$ cat src/rtl/i2c_target.sv
// I2C target protocol engine for the PID gain register file.
// Turns SCL/SDA bus traffic into register pointer updates, single-cycle
// write strobes and zero-padded read bytes. SDA is open-drain: sda_oe=1
// pulls the line low.
module i2c_target #(
  parameter logic [6:0] DEV_ADDR = 7'h42,
  parameter int         DATA_W   = 6
) (
  input  logic              clk,
  input  logic              rst_n,
  input  logic              ena,
  input  logic              scl,
  input  logic              sda_in,
  output logic              sda_oe,
  output logic [7:0]        reg_addr,
  output logic [DATA_W-1:0] wr_data,
  output logic              wr_en,
  input  logic [DATA_W-1:0] read_value,
  output logic              busy
);

  typedef enum logic [3:0] {
    S_IDLE, S_DEV_ADDR, S_ACK_DEV, S_REG_PTR, S_ACK_PTR,
    S_WR_DATA, S_ACK_WR, S_RD_DATA, S_RD_ACK, S_IGNORE
  } state_t;

  state_t              state_reg, state_next;
  logic [2:0]          scl_sync_reg, sda_sync_reg;
  logic [3:0]          bit_cnt_reg, bit_cnt_next;
  logic [7:0]          shift_reg, shift_next;
  logic                sda_oe_reg, sda_oe_next;
  logic [7:0]          reg_addr_reg, reg_addr_next;
  logic [DATA_W-1:0]   wr_data_reg, wr_data_next;
  logic                wr_en_reg, wr_en_next;
  logic                busy_reg, busy_next;
  logic                inc_reg, inc_next;

  // Bus events from the synchronized pins; index 1 is current, 2 is previous.
  logic       scl_high, scl_rise, scl_fall, start_det, stop_det, sda_bit;
  logic [7:0] rd_byte;

  assign scl_high  = scl_sync_reg[1] & scl_sync_reg[2];
  assign scl_rise  = scl_sync_reg[1] & ~scl_sync_reg[2];
  assign scl_fall  = ~scl_sync_reg[1] & scl_sync_reg[2];
  assign start_det = scl_high & sda_sync_reg[2] & ~sda_sync_reg[1];
  assign stop_det  = scl_high & ~sda_sync_reg[2] & sda_sync_reg[1];
  assign sda_bit   = sda_sync_reg[1];
  assign rd_byte   = 8'(read_value);

  assign sda_oe   = sda_oe_reg;
  assign reg_addr = reg_addr_reg;
  assign wr_data  = wr_data_reg;
  assign wr_en    = wr_en_reg;
  assign busy     = busy_reg;

  // Pin synchronizers (2 flops + 1 for edge detection); idle bus is high.
  always_ff @(posedge clk or negedge rst_n) begin
    if (!rst_n) begin
      scl_sync_reg <= 3'b111;
      sda_sync_reg <= 3'b111;
    end else begin
      scl_sync_reg <= {scl_sync_reg[1:0], scl};
      sda_sync_reg <= {sda_sync_reg[1:0], sda_in};
    end
  end

  // State and output registers.
  always_ff @(posedge clk or negedge rst_n) begin
    if (!rst_n) begin
      state_reg    <= S_IDLE;
      bit_cnt_reg  <= 4'd0;
      shift_reg    <= 8'd0;
      sda_oe_reg   <= 1'b0;
      reg_addr_reg <= 8'd0;
      wr_data_reg  <= '0;
      wr_en_reg    <= 1'b0;
      busy_reg     <= 1'b0;
      inc_reg      <= 1'b0;
    end else begin
      state_reg    <= state_next;
      bit_cnt_reg  <= bit_cnt_next;
      shift_reg    <= shift_next;
      sda_oe_reg   <= sda_oe_next;
      reg_addr_reg <= reg_addr_next;
      wr_data_reg  <= wr_data_next;
      wr_en_reg    <= wr_en_next;
      busy_reg     <= busy_next;
      inc_reg      <= inc_next;
    end
  end

  // Next-state logic: STOP/disable first, then START, then per-state bit handling.
  always_comb begin
    state_next    = state_reg;
    bit_cnt_next  = bit_cnt_reg;
    shift_next    = shift_reg;
    sda_oe_next   = sda_oe_reg;
    reg_addr_next = inc_reg ? reg_addr_reg + 8'd1 : reg_addr_reg;
    wr_data_next  = wr_data_reg;
    wr_en_next    = 1'b0;
    busy_next     = busy_reg;
    inc_next      = 1'b0;

    if (!ena || stop_det) begin
      state_next   = S_IDLE;
      sda_oe_next  = 1'b0;
      busy_next    = 1'b0;
      bit_cnt_next = 4'd0;
    end else if (start_det) begin
      state_next   = S_DEV_ADDR;
      bit_cnt_next = 4'd0;
      sda_oe_next  = 1'b0;
    end else begin
      case (state_reg)
        S_DEV_ADDR: begin
          if (scl_rise && bit_cnt_reg < 4'd8) begin
            shift_next   = {shift_reg[6:0], sda_bit};
            bit_cnt_next = bit_cnt_reg + 4'd1;
          end else if (scl_fall && bit_cnt_reg == 4'd8) begin
            if (shift_reg[7:1] == DEV_ADDR) begin
              sda_oe_next = 1'b1;
              busy_next   = 1'b1;
              state_next  = S_ACK_DEV;
            end else begin
              busy_next   = 1'b0;
              state_next  = S_IGNORE;
            end
          end
        end
        S_ACK_DEV: begin
          if (scl_fall) begin
            if (!shift_reg[0]) begin
              sda_oe_next  = 1'b0;
              bit_cnt_next = 4'd0;
              state_next   = S_REG_PTR;
            end else begin
              // First read byte: MSB goes out on the fall ending the ACK.
              shift_next   = rd_byte;
              sda_oe_next  = ~rd_byte[7];
              bit_cnt_next = 4'd1;
              state_next   = S_RD_DATA;
            end
          end
        end
        S_REG_PTR: begin
          if (scl_rise && bit_cnt_reg < 4'd8) begin
            shift_next   = {shift_reg[6:0], sda_bit};
            bit_cnt_next = bit_cnt_reg + 4'd1;
            if (bit_cnt_reg == 4'd7) reg_addr_next = {shift_reg[6:0], sda_bit};
          end else if (scl_fall && bit_cnt_reg == 4'd8) begin
            sda_oe_next = 1'b1;
            state_next  = S_ACK_PTR;
          end
        end
        S_ACK_PTR, S_ACK_WR: begin
          if (scl_fall) begin
            sda_oe_next  = 1'b0;
            bit_cnt_next = 4'd0;
            state_next   = S_WR_DATA;
          end
        end
        S_WR_DATA: begin
          if (scl_rise && bit_cnt_reg < 4'd8) begin
            shift_next   = {shift_reg[6:0], sda_bit};
            bit_cnt_next = bit_cnt_reg + 4'd1;
          end else if (scl_fall && bit_cnt_reg == 4'd8) begin
            // Strobe now; pointer advances one clk later via inc_reg.
            wr_data_next = shift_reg[DATA_W-1:0];
            wr_en_next   = 1'b1;
            inc_next     = 1'b1;
            sda_oe_next  = 1'b1;
            state_next   = S_ACK_WR;
          end
        end
        S_RD_DATA: begin
          if (scl_fall) begin
            if (bit_cnt_reg < 4'd8) begin
              shift_next   = {shift_reg[6:0], 1'b0};
              sda_oe_next  = ~shift_reg[6];
              bit_cnt_next = bit_cnt_reg + 4'd1;
            end else begin
              sda_oe_next  = 1'b0;
              bit_cnt_next = 4'd0;
              state_next   = S_RD_ACK;
            end
          end
        end
        S_RD_ACK: begin
          // bit_cnt 0: waiting for master's ACK bit; 1: ACK seen, reload on fall.
          if (scl_rise && bit_cnt_reg == 4'd0) begin
            reg_addr_next = reg_addr_reg + 8'd1;
            if (!sda_bit) begin
              bit_cnt_next = 4'd1;
            end else begin
              sda_oe_next = 1'b0;
              busy_next   = 1'b0;
              state_next  = S_IGNORE;
            end
          end else if (scl_fall && bit_cnt_reg == 4'd1) begin
            shift_next   = rd_byte;
            sda_oe_next  = ~rd_byte[7];
            state_next   = S_RD_DATA;
          end
        end
        default: ;
      endcase
    end
  end

endmodule

$ cat config.mk
export PLATFORM = ihp-sg13g2
export DESIGN_NAME = i2c_target
export DESIGN_NICKNAME = d
export VERILOG_FILES = /design/src/rtl/i2c_target.sv
export SDC_FILE = /design/constraint.sdc
export NUM_CORES = 1
export LEC_CHECK = 0
export ABC_AREA = 1
export BUFFER_PORTS_ARGS = -buffer_cell sg13g2_buf_1
export CAP_MARGIN = 20
export CORE_MARGIN = 20
export CORE_UTILIZATION = 48
export DETAILED_ROUTE_END_ITERATION = 10
export PLACE_DENSITY_LB_ADDON = 0.25
export SETUP_SLACK_MARGIN = 0.02
export SLEW_MARGIN = 20
export SYNTH_ARGS = -nofsm -noshare
export SYNTH_HDL_FRONTEND = slang
export SYNTH_SLANG_ARGS = --single-unit
$ cat constraint.sdc
create_clock -name clk -period 1.6 [get_ports clk]
set_clock_uncertainty 0.1 [all_clocks]
set_input_delay 0.16 -clock clk [delete_from_list [all_inputs] [get_ports clk]]
set_output_delay 0.16 -clock clk [all_outputs]
set_load 0.05 [all_outputs]
$ cat ihp-sg13g2_excerpts/config.mk
# Some lines of ihp-sg13g2/config.mk
# The design's config.mk overrides what is set with ?=.
export DONT_USE_CELLS += \
sg13g2_lgcp_1 \
sg13g2_sighold \
sg13g2_slgcp_1 \
sg13g2_dfrbp_2
export MIN_ROUTING_LAYER    ?= Metal2
export MAX_ROUTING_LAYER    ?= Metal5
$ cat ihp-sg13g2_excerpts/tech.lef
# Some lines of ihp-sg13g2/lef/sg13g2_tech.lef
LAYER Metal2
  TYPE ROUTING ;
  DIRECTION VERTICAL ;
  PITCH 0.48 ;
  WIDTH 0.20 ;
END Metal2
LAYER Metal3
  TYPE ROUTING ;
  DIRECTION HORIZONTAL ;
  PITCH 0.42 ;
  WIDTH 0.20 ;
END Metal3
LAYER Metal4
  TYPE ROUTING ;
  DIRECTION VERTICAL ;
  PITCH 0.48 ;
  WIDTH 0.20 ;
END Metal4
LAYER Metal5
  TYPE ROUTING ;
  DIRECTION HORIZONTAL ;
  PITCH 0.42 ;
  WIDTH 0.20 ;
END Metal5
# Some lines of ihp-sg13g2/lef/sg13g2_stdcell.lef
SITE CoreSite
  CLASS CORE ;
  SIZE 0.48 BY 3.78 ;
END CoreSite
$ cat ihp-sg13g2_excerpts/setRC.tcl
# Some lines of ihp-sg13g2/setRC.tcl
# kohm/um and pF/um, for estimates until the routed wires are extracted.
set_layer_rc -layer Metal2 -resistance 2.53519E-03 -capacitance 1.69121E-04
set_layer_rc -layer Metal3 -resistance 1.54329E-03 -capacitance 1.82832E-04
set_layer_rc -layer Metal4 -resistance 6.31424E-04 -capacitance 1.66454E-04
set_layer_rc -layer Metal5 -resistance 6.84051E-04 -capacitance 8.57431E-05
set_wire_rc -signal -resistance 2.07259E-03 -capacitance 1.73072E-04
set_wire_rc -clock -resistance 2.48603E-03 -capacitance 1.44812E-04
$ cat ihp-sg13g2_excerpts/cells.lib
/* An excerpt, not the whole library; the values are those that the flow read. It holds, for a
   selection of cell families, the type with the most instances after synthesis (run 1). It also
   covers part of the worst setup path after synthesis (run 1). Delay tables are given for some arcs
   of that path, cut to the rows and columns near its slews and loads. Of an arc's conditions, only
   those that set its delay on the path are kept. Further tables are examples, with their first few
   index points only. Other cells, attributes and tables are omitted. */
/* ihp-sg13g2/lib/sg13g2_stdcell_typ_1p20V_25C.lib */
library (sg13g2_stdcell_typ_1p20V_25C) {
  delay_model : table_lookup;
  capacitive_load_unit (1,pf);
  leakage_power_unit : "1pW";
  time_unit : "1ns";
  voltage_unit : "1V";
  nom_temperature : 25;
  nom_voltage : 1.2;
  operating_conditions (sg13g2_stdcell_typ_1p20V_25C) {
    process : 1;
    temperature : 25;
    voltage : 1.2;
  }
  power_lut_template (POWER_7x7ds1) {
    variable_1 : input_transition_time;
    variable_2 : total_output_net_capacitance;
  }
  lu_table_template (TIMING_DELAY_7x7ds1) {
    variable_1 : input_net_transition;
    variable_2 : total_output_net_capacitance;
  }
  power_lut_template (passive_POWER_7x1ds1) {
    variable_1 : input_transition_time;
  }
  cell (sg13g2_dfrbpq_1) {
    area : 48.9888;
    cell_leakage_power : 510.516;
    pin (Q) {
      direction : "output";
      function : "IQ";
      timing () {
        related_pin : "CLK";
        timing_sense : non_unate;
        timing_type : rising_edge;
        cell_rise (TIMING_DELAY_7x7ds1) {
          index_1 ("0.0186, 0.0966");
          index_2 ("0.039, 0.0648, 0.108, 0.18");
          values ( \
            "0.264872, 0.336742, 0.456284, 0.655461", \
            "0.303134, 0.374646, 0.494267, 0.693571" \
          );
        }
      }
    }
    pin (CLK) {
      direction : "input";
      capacitance : 0.00276968;
      internal_power () {
        rise_power (passive_POWER_7x1ds1) {
          index_1 ("0.0186, 0.0966");
          values ( \
            "0.0110468, 0.0106605" \
          );
        }
      }
    }
    pin (D) {
      direction : "input";
      capacitance : 0.00141962;
    }
    pin (RESET_B) {
      direction : "input";
      capacitance : 0.00508666;
    }
    ff (IQ,IQN) {
      clear : "RESET_B'";
      clocked_on : "CLK";
      next_state : "D";
    }
  }
  cell (sg13g2_inv_1) {
    area : 5.4432;
    cell_leakage_power : 63.0032;
    pin (Y) {
      direction : "output";
      function : "!(A)";
    }
    pin (A) {
      direction : "input";
      capacitance : 0.00286745;
    }
  }
  cell (sg13g2_nand2_1) {
    area : 7.2576;
    cell_leakage_power : 81.2456;
    pin (Y) {
      direction : "output";
      function : "!(A*B)";
      timing () {
        related_pin : "A";
        timing_sense : negative_unate;
        timing_type : combinational;
        cell_fall (TIMING_DELAY_7x7ds1) {
          index_1 ("0.0186, 0.0966");
          index_2 ("0.001, 0.0234");
          values ( \
            "0.0301493, 0.124142", \
            "0.0529312, 0.165599" \
          );
        }
      }
      timing () {
        related_pin : "B";
        timing_sense : negative_unate;
        timing_type : combinational;
        cell_fall (TIMING_DELAY_7x7ds1) {
          index_1 ("0.0966, 0.174, 0.3294, 0.6408");
          index_2 ("0.001, 0.0234, 0.039");
          values ( \
            "0.0596944, 0.16506, 0.229528", \
            "0.0739712, 0.196359, 0.264002", \
            "0.0923331, 0.247586, 0.323694", \
            "0.116725, 0.327295, 0.421046" \
          );
        }
      }
      internal_power () {
        related_pin : "B";
        rise_power (POWER_7x7ds1) {
          index_1 ("0.0186, 0.0966, 0.174");
          index_2 ("0.001, 0.0234");
          values ( \
            "0.00191815, 0.00206323", \
            "0.00176814, 0.00192937", \
            "0.00188254, 0.00186873" \
          );
        }
      }
    }
    pin (A) {
      direction : "input";
      capacitance : 0.00288593;
    }
    pin (B) {
      direction : "input";
      capacitance : 0.00297812;
    }
  }
  cell (sg13g2_nand3_1) {
    area : 9.072;
    pin (Y) {
      direction : "output";
      function : "!(A*B*C)";
      timing () {
        related_pin : "A";
        timing_sense : negative_unate;
        timing_type : combinational;
        cell_fall (TIMING_DELAY_7x7ds1) {
          index_1 ("0.174, 0.3294");
          index_2 ("0.001, 0.0234");
          values ( \
            "0.0856332, 0.252329", \
            "0.108146, 0.311207" \
          );
        }
      }
    }
    pin (A) {
      direction : "input";
      capacitance : 0.00287977;
    }
    pin (B) {
      direction : "input";
      capacitance : 0.00300949;
    }
    pin (C) {
      direction : "input";
      capacitance : 0.00297917;
    }
  }
  cell (sg13g2_nor2_1) {
    area : 7.2576;
    pin (Y) {
      direction : "output";
      function : "!(A+B)";
      timing () {
        related_pin : "B";
        timing_sense : negative_unate;
        timing_type : combinational;
        cell_rise (TIMING_DELAY_7x7ds1) {
          index_1 ("0.0966, 0.174");
          index_2 ("0.001, 0.0234");
          values ( \
            "0.0583183, 0.203188", \
            "0.0706742, 0.236449" \
          );
        }
      }
    }
    pin (A) {
      direction : "input";
      capacitance : 0.00304068;
    }
    pin (B) {
      direction : "input";
      capacitance : 0.00291906;
    }
  }
  cell (sg13g2_nor3_1) {
    area : 9.072;
    pin (Y) {
      direction : "output";
      function : "!(A+B+C)";
      timing () {
        related_pin : "C";
        timing_sense : negative_unate;
        timing_type : combinational;
        cell_rise (TIMING_DELAY_7x7ds1) {
          index_1 ("0.0186, 0.0966, 0.174");
          index_2 ("0.001, 0.0234, 0.039");
          values ( \
            "0.05497, 0.255903, 0.392517", \
            "0.079928, 0.28532, 0.42247", \
            "0.0963977, 0.315647, 0.452484" \
          );
        }
      }
    }
    pin (A) {
      direction : "input";
      capacitance : 0.00301098;
    }
    pin (B) {
      direction : "input";
      capacitance : 0.00302226;
    }
    pin (C) {
      direction : "input";
      capacitance : 0.00289876;
    }
  }
  cell (sg13g2_xnor2_1) {
    area : 14.5152;
    pin (Y) {
      direction : "output";
      function : "!(A^B)";
      timing () {
        related_pin : "B";
        timing_sense : positive_unate;
        timing_type : combinational;
        when : "A";
        cell_rise (TIMING_DELAY_7x7ds1) {
          index_1 ("0.0186, 0.0966, 0.174");
          index_2 ("0.001, 0.0234, 0.039");
          values ( \
            "0.0680719, 0.134896, 0.177704", \
            "0.100331, 0.168662, 0.211868", \
            "0.121679, 0.190904, 0.234317" \
          );
        }
      }
    }
    pin (A) {
      direction : "input";
      capacitance : 0.00562179;
    }
    pin (B) {
      direction : "input";
      capacitance : 0.00508831;
    }
  }
}
The excerpt's cells in the synthesized netlist (run 1)
{ "synth_cell_usage": {"columns": ["cell", "n", "area_um2"], "rows": [
  ["nand2_1", 103, 747.5],
  ["inv_1", 45, 244.9],
  ["dfrbpq_1", 39, 1910.6],
  ["nor2_1", 30, 217.7],
  ["nand3_1", 29, 263.1],
  ["nor3_1", 10, 90.7],
  ["xnor2_1", 5, 72.6],
  ["other types (15)", 88, 861.6],
  ["all cells", 349, 4408.7]
]} }

Slew, load and delay along the worst setup path after synthesis (run 1)
No wires, ideal clock.
{ "synth_launch": {"path_type": "reg-to-reg", "launch_clock_arrival_ns": 0.0000} }
{ "synth_path_arcs": {"columns": ["cell", "arc", "edges", "input_transition_ns", "load_pF", "arc_delay_ns", "out_arrival_ns"], "rows": [
  ["dfrbpq_1", "CLK->Q", "rise->rise", 0.0000, 0.0670, 0.3339, 0.3339],
  ["nand2_1", "B->Y", "rise->fall", 0.2780, 0.0138, 0.1687, 0.5026],
  ["nor3_1", "C->Y", "fall->rise", 0.1281, 0.0139, 0.2084, 0.7110],
  ["nand3_1", "A->Y", "rise->fall", 0.2184, 0.0057, 0.1291, 0.8401],
  ["nor2_1", "B->Y", "fall->rise", 0.1029, 0.0051, 0.0862, 0.9263],
  ["xnor2_1", "B->Y", "rise->rise", 0.0754, 0.0065, 0.1081, 1.0344],
  ["nand2_1", "A->Y", "rise->fall", 0.0908, 0.0028, 0.0604, 1.0948],
  ["nand2_1", "A->Y", "fall->rise", 0.0451, 0.0029, 0.0360, 1.1308],
  ["nand2_1", "A->Y", "rise->fall", 0.0304, 0.0028, 0.0416, 1.1724],
  ["nand2_1", "A->Y", "fall->rise", 0.0538, 0.0014, 0.0336, 1.2059]
]} }
{ "synth_path_end": {"arrival_ns": 1.2059, "required_time_ns": 1.3828, "setup_slack_ns": 0.1769} }

==> results_dict.tcl, run 1 <==
set metrics [dict create \
    wl_metal3_um 3870 \
    synth.avg_cell_area_sq_um 12.6 \
    cap_violations 0 \
    drv_fanout 0 \
    root_buffer "buf_4" \
    clock-sinks 39 \
    synth-compound-area-share 0.102 \
    pin_count 28 \
    fp.dieW_um 136 \
    synthMuxAreaShare 0 \
    design.die.area_sq_um 18500 \
    peakVddDrop_mv 5.13 \
    taps 0 \
    tightest_slew_ps 380 \
    cts_max_level 3 \
    fin_util 0.570 \
    worstReg2RegStart "bit_cnt_reg[0]" \
    antenna_found_initial 0 \
    synth_top_area_share 0.433 \
    path_depth 12 \
    start_util 0.509 \
    crit_end "state_reg[2]" \
    area_growth_pct 12.0 \
    finalHoldViolations 0 \
    via_per_inst 5.87 \
    slew_headroom 0.848 \
    drtIter0Drc 125 \
    synthSimpleGateAreaFrac 0.380 \
    synth_xor_area_frac 0.0230 \
    synth_seq_cells 39 \
    fin_crit_ps 1460 \
    core_sq_um 8670 \
    worstHoldStart "read_value[4]" \
    drv_slew 0 \
    clock_latency_ps 230 \
    wl_per_cell_um 20.6 \
    wl_um 8420 \
    first_pass_iters 4 \
    crit_required_ps 1610 \
    syn_inst 349 \
    setup_violations 0 \
    fill_cells 512 \
    critical_path_class "flip-flop to flip-flop" \
    ys_warn_count 1 \
    antenna_left 0 \
    worst_setup_path_end_kind "flip-flop" \
    status "complete, no violations" \
    grt_usage 0.0674 \
    path_buf_inv 1 \
    grt_pass1_vias 2409 \
    dp_hpwl_um 6630 \
    rows 24 \
    fin_crit_sh 0.916 \
    metal2Wirelength_um 4290 \
    drive_gt1_frac 0.0760 \
    cpMaxStageDelayCell "dfrbpq_1" \
    hold_ws_ps 86.1 \
    clockBufferDepth 2 \
    globalplace.congestion 0.479 \
    io_buffers 27 \
    hold_path_class "input port to flip-flop" \
    cp_data_arrival_time_ps 1470 \
    slowest_delay_ps 190 \
    seqCellArea_sq_um 1910 \
    ys_types 22 \
    cts_tree "done" \
    p_leak_nw 247 \
    overflow 0 \
    vias 2393 \
    fin_nets 420 \
    synth_seq_area_share 0.433 \
    max_freq_mhz 683 \
    synth_top_cell_by_area "dfrbpq_1" \
    cts_buffers 9 \
    r2r-end "state_reg[2]" \
    path_clk_slew_ps 40 \
    cp-startpoint "bit_cnt_reg[0]" \
    diodes 0 \
    wl_metal4_um 260 \
    post-route-drc-count 0 \
    fp.dieH_um 136 \
    power_density_nw_per_um2 597 \
    critPathTopFamily "simple AND/OR/NAND/NOR gates" \
    path_cells "inv_1, nand2_1, nor2_1, nand2_2, nand2_1, nor2_1, nand2_1, nand2_1, nor2_2, nand2_2, nand2_1, nand2_1" \
    grt_max_degree 9 \
    rrSetupSlack_ps 140 \
    crit_path_max_fanout 7 \
    grt_pass1_wl_um 13900 \
    synth_comb_area_leader "simple AND/OR/NAND/NOR gates" \
    synth_nets 360 \
    synth.area.top_cells "dfrbpq_1 43%, nand2_1 17%, o21ai_1 6.4%" \
    netlist_area_sq_um 4410 \
    worst-r2r-cell-count 12 \
    crit_top_cell "nand2_1" \
    multiInputGateArea_sq_um 2230 \
    startpoint_type "flip-flop" \
]
## how the worst min path moves through the flow
| stage | slack, ps | end | depth (start not counted) |
|---|---|---|---|
| 3_5_place_dp | 90 | scl_sync_reg[1] | 0 |
| 5_1_grt | 90 | shift_reg[0] | 5 |
| 2_1_floorplan | 80 | scl_sync_reg[1] | 0 |
| 3_3_place_gp | 80 | scl_sync_reg[1] | 0 |
| 4_1_cts | 80 | shift_reg[4] | 5 |
| 6_report | 90 | shift_reg[4] | 5 |
## cell usage in the layout (no fill, tap or decap), types with 5 or more instances in the layout
cell type / count
nand2b_1: 7
inv_1: 46
nand2_1: 102
nor2_2: 6
nor2b_1: 5
xnor2_1: 5
buf_4: 10
a22oi_1: 7
nand2_2: 8
nand3_1: 29
o21ai_1: 31
nor3_1: 10
a21oi_1: 10
dfrbpq_1: 39
nor2_1: 30
buf_1: 44
## cells in the mapped netlist (all sizes together)
master / instances
nand4: 3
buf: 2
dfrbpq: 39
nand2b: 7
o21ai: 31
nand3: 29
nor2b: 5
nand2: 110
inv: 47
and2: 1
nor4: 2
nor2: 36
xnor2: 5
a21oi: 10
xor2: 2
nand3b: 2
a22oi: 7
nor3: 11
## cells by family (layout without fill, tap and decap cells)
group           Yosys count  after routing
compound gates           48             48
xor+xnor                  7              7
buf+inv                  49            108
flops                    39             39
simple gates            206            206
## cell type report
type                       instances  share of cell area
sequential                        39               0.387
inverter                          47              0.0526
timing repair buffer              51              0.0816
clock inverter                     1             0.00110
clock buffer                       9              0.0265
multi-input combinational        261               0.451
## per-layer routing
metal   GRT usage  share of wire  up-vias
Metal5          0              0        -
Metal4          0          0.031        0
Metal1          -              -     1272
Metal3      0.112           0.46       58
Metal2      0.164           0.51     1063
## through the flow
stage / setup WS (ps) / instances / total power, mW / TNS [ps] / instance area (sq um)
after CTS: 80.4 / 406 / 2.93 / 0 / 4910
after floorplan: 177 / 349 / 2.26 / 0 / 4410
after global placement: 77.0 / 394 / 2.50 / 0 / 4740
after global routing: -7.51 / 408 / 3.11 / -7.51 / 4940
after detailed placement: 86.1 / 394 / 2.50 / 0 / 4740
final: 135 / 408 / 2.95 / 0 / 4940
## where the power goes
part	switching (mW)	internal, mW	total, mW
registers	0.105	1.55	1.65
clock network	0.220	0.208	0.427
logic	0.579	0.284	0.863
total	0.904	2.04	2.95
## worst register-to-register path: cells and delay by family, from the launching register on
| kind | cells | stage delay (ps) |
|---|---|---|
| DFF | 1 | 190 |
| buffers and inverters | 1 | 70 |
| and+or+nand+nor | 11 | 980 |
## timing repair
item | CTS | global route
setup buffers | 0 | 2
hold buffers | 2 | 0
endpoints found under the setup margin | 0 | 14
gates resized for setup | 0 | 1
endpoints found under the hold margin | 2 | 0
Power figures use the tool's default switching activity.
==> run 2, diff against run 1 <==
Settings changed: CELL_PAD_IN_SITES_DETAIL_PLACEMENT set to 1, CELL_PAD_IN_SITES_GLOBAL_PLACEMENT set to 2, CORE_UTILIZATION 48 to 36, SKIP_LAST_GASP set to 1.
==> results_dict.tcl, run 2 (synthesis gave the netlist of run 1 again) <==
set metrics [dict create \
    wl_metal4_um 54 \
    path_buf_inv 2 \
    tightest_slew_ps 279 \
    first_pass_iters 5 \
    antenna_found_initial 0 \
    wl_metal3_um 4660 \
    clockBufferDepth 2 \
    max_freq_mhz 685 \
    wl_um 10000 \
    metal2Wirelength_um 5330 \
    fin_ws_ps 141 \
    grt_use_metal4 0 \
    pin_count 28 \
    drtIter0Drc 120 \
    p_leak_nw 392 \
    clock_latency_ps 240 \
    worst_setup_path_end_kind "flip-flop" \
    grt_max_degree 9 \
    path_clk_slew_ps 50 \
    diodes 0 \
    cp_data_arrival_time_ps 1480 \
    overflow 0 \
    drv_slew 0 \
    hold_path_class "input port to flip-flop" \
    globalplace.congestion 0.480 \
    setup_violations 0 \
    taps 0 \
    drive_gt1_frac 0.0964 \
    start_util 0.377 \
    root_buffer "buf_4" \
    antenna_left 0 \
    rsz0062_at_grt "yes" \
    dp_hpwl_um 7860 \
    postPlaceCellArea_sq_um 4780 \
    cap_violations 0 \
    wl_per_cell_um 24.2 \
    slew_headroom 0.889 \
    grt_pass1_wl_um 16200 \
    startpoint_type "flip-flop" \
    fin_nets 427 \
    fp.dieH_um 151 \
    critical_path_class "flip-flop to flip-flop" \
    crit_top_cell "nand2_1" \
    post-route-drc-count 0 \
    dp_slack_ps 24.2 \
    setup-tns-final_ps 0 \
    cts_max_level 3 \
    drv_fanout 0 \
    slowest_delay_ps 230 \
    design.die.area_sq_um 22700 \
    critPathTopFamily "simple AND/OR/NAND/NOR gates" \
    via_per_inst 5.87 \
    grt_busiest_layer "Metal2" \
    fin_crit_ps 1460 \
    gr-usage-metal3 0.105 \
    fp.dieW_um 151 \
    clock-sinks 39 \
    area_growth_pct 13.8 \
    io_buffers 27 \
    cts_buffers 9 \
    grt_util_metal2 0.157 \
    fin_util 0.430 \
    layout_commonest_cell "nand2_1" \
    crit_path_max_fanout 7 \
    finalHoldViolations 0 \
    power_density_nw_per_um2 606 \
    grt_pass1_vias 2666 \
    rows 28 \
    path_cells "inv_1, nand3_1, buf_2, nand2_1, nor2_1, nand2_1, nand2_1, nor2_2, nand2_2, nand2_1, nand2_1" \
    grt_usage 0.0640 \
    cpMaxStageDelayCell "dfrbpq_1" \
    status "complete, no violations" \
    fin_area_sq_um 5020 \
    peakVddDrop_mv 11.0 \
    fin_crit_sh 0.912 \
    core_sq_um 11700 \
    mostFrequentLayoutCells "99 x nand2_1, 52 x buf_1, 45 x inv_1, 36 x dfrbpq_1, 31 x o21ai_1" \
    crit_required_ps 1620 \
    cts_tree "done" \
    vias 2438 \
]
## run 2: changes by cell type in the layout (fill, tap and decap cells not counted), moves of 2 or more
cell / previous run / this run
dfrbpq_1: 39 / 36
nor3_2: 1 / 3
nor3_1: 10 / 8
nand2_2: 8 / 11
buf_1: 44 / 52
dfrbpq_2: 0 / 3
nand2_1: 102 / 99
## run 2: worst paths after layout
path                                       from         endpoint  slack, ps  cells after the start
worst max-delay path               state_reg[1]     state_reg[3]        140                     11
worst min register to register  sda_sync_reg[0]  sda_sync_reg[1]        100                      0
max in group asynchronous                 rst_n     shift_reg[3]        860                      3
worst min-delay path              read_value[0]     shift_reg[0]         80                      5
min in group asynchronous                 rst_n     state_reg[0]        180                      1
worst max register to register     state_reg[1]     state_reg[3]        140                     11
## run 2: worst reg2reg max path: stages (launching register included)
cell      delay, ps
dfrbpq_1        230
inv_1            90
nand3_1         140
buf_2           140
nand2_1          90
nor2_1           60
nand2_1          40
nand2_1         100
nor2_2          160
nand2_2         110
nand2_1          50
nand2_1          40
## run 2: cell type report
class	count	area (sq um)
Fill cell	898	6670
Multi-Input combinational cell	261	2260
Inverter	47	261
Timing Repair Buffer	58	446
Sequential cell	39	1920
Clock buffer	9	131
Clock inverter	1	5.44
## run 2: what timing repair did
| action | in CTS | in global routing |
|---|---|---|
| setup endpoints to repair | 2 | 18 |
| pin swaps | 1 | 3 |
| resized for setup | 0 | 11 |
| hold endpoints to repair | 2 | 0 |
| hold buffers | 2 | 0 |
| setup buffers | 2 | 2 |
## run 2: layer usage
metal / part of all wire / up-vias
Metal2: 0.53 / 1133
Metal5: 0 / -
Metal3: 0.46 / 16
Metal4: 0.0054 / 0
Metal1: - / 1289
## run 2: where the power goes
group          switching [mW]  internal [mW]
logic                   0.624          0.301
registers               0.108           1.55
clock network           0.243          0.208
total                   0.975           2.06
## run 2: stage by stage
step | hold WS [ps] | total power [mW] | instances
after detailed placement | 86.3 | 2.56 | 399
after global routing | 86.8 | 3.22 | 415
after CTS | 80.4 | 3.02 | 413
after global placement | 86.5 | 2.55 | 399
after floorplan | 83.6 | 2.26 | 349
final | 84.2 | 3.04 | 415
==> run 3, diff against run 2 <==
--- a/config.mk
+++ b/config.mk
@@ -8,3 +8,3 @@
 export ABC_AREA = 1
-export BUFFER_PORTS_ARGS = -buffer_cell sg13g2_buf_1
+export BUFFER_PORTS_ARGS = -buffer_cell sg13g2_buf_2
 export CAP_MARGIN = 20
==> constraint.sdc (replaced) <==
create_clock -name clk -period 1.6 [get_ports clk]
set_clock_uncertainty 0.1 [all_clocks]
set_input_delay 0.08 -clock clk [delete_from_list [all_inputs] [get_ports clk]]
set_output_delay 0.08 -clock clk [all_outputs]
set_load 0.05 [all_outputs]
==> results_dict.tcl, run 3 (synthesis gave the netlist of run 1 again) <==
set metrics [dict create \
    cpMaxStageDelayCell "dfrbpq_2" \
    tightest_slew_ps 274 \
    overflow 0 \
    antenna_found_initial 0 \
    setup-tns-final_ps 0 \
    grt_pass1_vias 2645 \
    clock-sinks 39 \
    power_density_nw_per_um2 600 \
    whs_path_depth 5 \
    fp.dieW_um 151 \
    mostFrequentLayoutCells "100 x nand2_1, 45 x inv_1, 35 x dfrbpq_1, 31 x o21ai_1" \
    start_util 0.377 \
    fin_crit_sh 0.905 \
    cts_buffers 9 \
    clock_latency_ps 230 \
    status "complete, no violations" \
    first_pass_iters 4 \
    drive_gt1_frac 0.158 \
    area_growth_pct 15.4 \
    vias 2423 \
    cap_violations 0 \
    cts_max_level 3 \
    crit_required_ps 1600 \
    antenna_left 0 \
    startpoint_type "flip-flop" \
    wl_per_cell_um 24.5 \
    wl_um 10200 \
    path_cells "nor2_1, nand3_1, buf_2, buf_1, nor2_2, buf_1, nor2b_1, a21oi_1, o21ai_1" \
    critical_path_class "flip-flop to flip-flop" \
    dp_hpwl_um 8000 \
    worst-r2r-cell-count 9 \
    layout_commonest_cell "nand2_1" \
    fin_nets 429 \
    rsz0062_at_grt "no" \
    finalHoldViolations 0 \
    core_sq_um 11700 \
    rows 28 \
    max_freq_mhz 691 \
    drtIter0Drc 104 \
    globalplace.congestion 0.476 \
    via_per_inst 5.81 \
    cp_data_arrival_time_ps 1450 \
    grt_usage 0.0641 \
    hold_ws_ps 5.82 \
    cts_tree "done" \
    worst_setup_path_end_kind "flip-flop" \
    peakVddDrop_mv 16.1 \
    root_buffer "buf_4" \
    fp.dieH_um 151 \
    setup_violations 0 \
    diodes 0 \
    hold_path_class "input port to flip-flop" \
    crit_top_cell "buf_1" \
    slowest_delay_ps 220 \
    design.die.area_sq_um 22700 \
    taps 0 \
    drv_slew 0 \
    fin_crit_ps 1450 \
    dp_slack_ps 61.1 \
    slew_headroom 0.891 \
    post-route-drc-count 0 \
    fill_cells 882 \
    io_buffers 27 \
    grt_pass1_wl_um 16200 \
    crit_path_max_fanout 8 \
    clockBufferDepth 2 \
    drv_fanout 0 \
    p_leak_nw 390 \
    fin_ws_ps 153 \
    grt_max_degree 9 \
    pin_count 28 \
    path_clk_slew_ps 50 \
]
==> run 3: metrics by stage <==
step           instance area [sq um]   util  std cells  power, mW
6_report                        5090  0.435        417       3.05
5_1_grt                         5090  0.435        417       3.24
4_1_cts                         5010  0.429        412       3.02
3_5_place_dp                    4820  0.413        399       2.57
3_3_place_gp                    4820  0.413        399       2.56
2_1_floorplan                   4410      -        349       2.26
==> run 3: final cells by class <==
type                    instances  area [sq um]  share of cell area
multi-input cells             261          2260               0.443
flip-flops and latches         39          1920               0.377
repair buffers                 60           517               0.102
inverters                      47           261              0.0514
clock buffers                   9           131              0.0257
clock inverters                 1          5.44             0.00107
==> run 3: path summary, 6_finish.rpt <==
kind | from | end | slack, ps
max in group asynchronous | rst_n | wr_data[1] | 570
max reg2reg | state_reg[2] | reg_addr[5] | 150
max | state_reg[2] | reg_addr[5] | 150
min | read_value[3] | shift_reg[3] | 6
min in group asynchronous | rst_n | scl_sync_reg[1] | 340
min reg2reg | sda_sync_reg[0] | sda_sync_reg[1] | 100
==> run 3: where the power goes <==
part	switching (mW)	internal, mW
registers	0.112	1.56
logic	0.626	0.316
clock network	0.235	0.208
total	0.973	2.08
==> run 3: worst max-delay path, delay by kind of cell, from the launching register on <==
kind	cells	cell delay (ps)
buf+inv	3	420
compound gates	2	130
flops	1	220
simple gates	4	470
==> run 3: what timing repair did <==
action | CTS | global route
hold endpoints to repair | 6 | 0
setup endpoints to repair | 0 | 22
hold buffers | 3 | 0
setup buffers | 0 | 5
resized for setup | 0 | 13
==> run 3: layer usage <==
metal	track usage	vias up	wire length (um)
Metal3	0.107	8	4770
Metal4	0	0	63
Metal1	-	1287	-
Metal5	0	-	0
Metal2	0.155	1128	5400
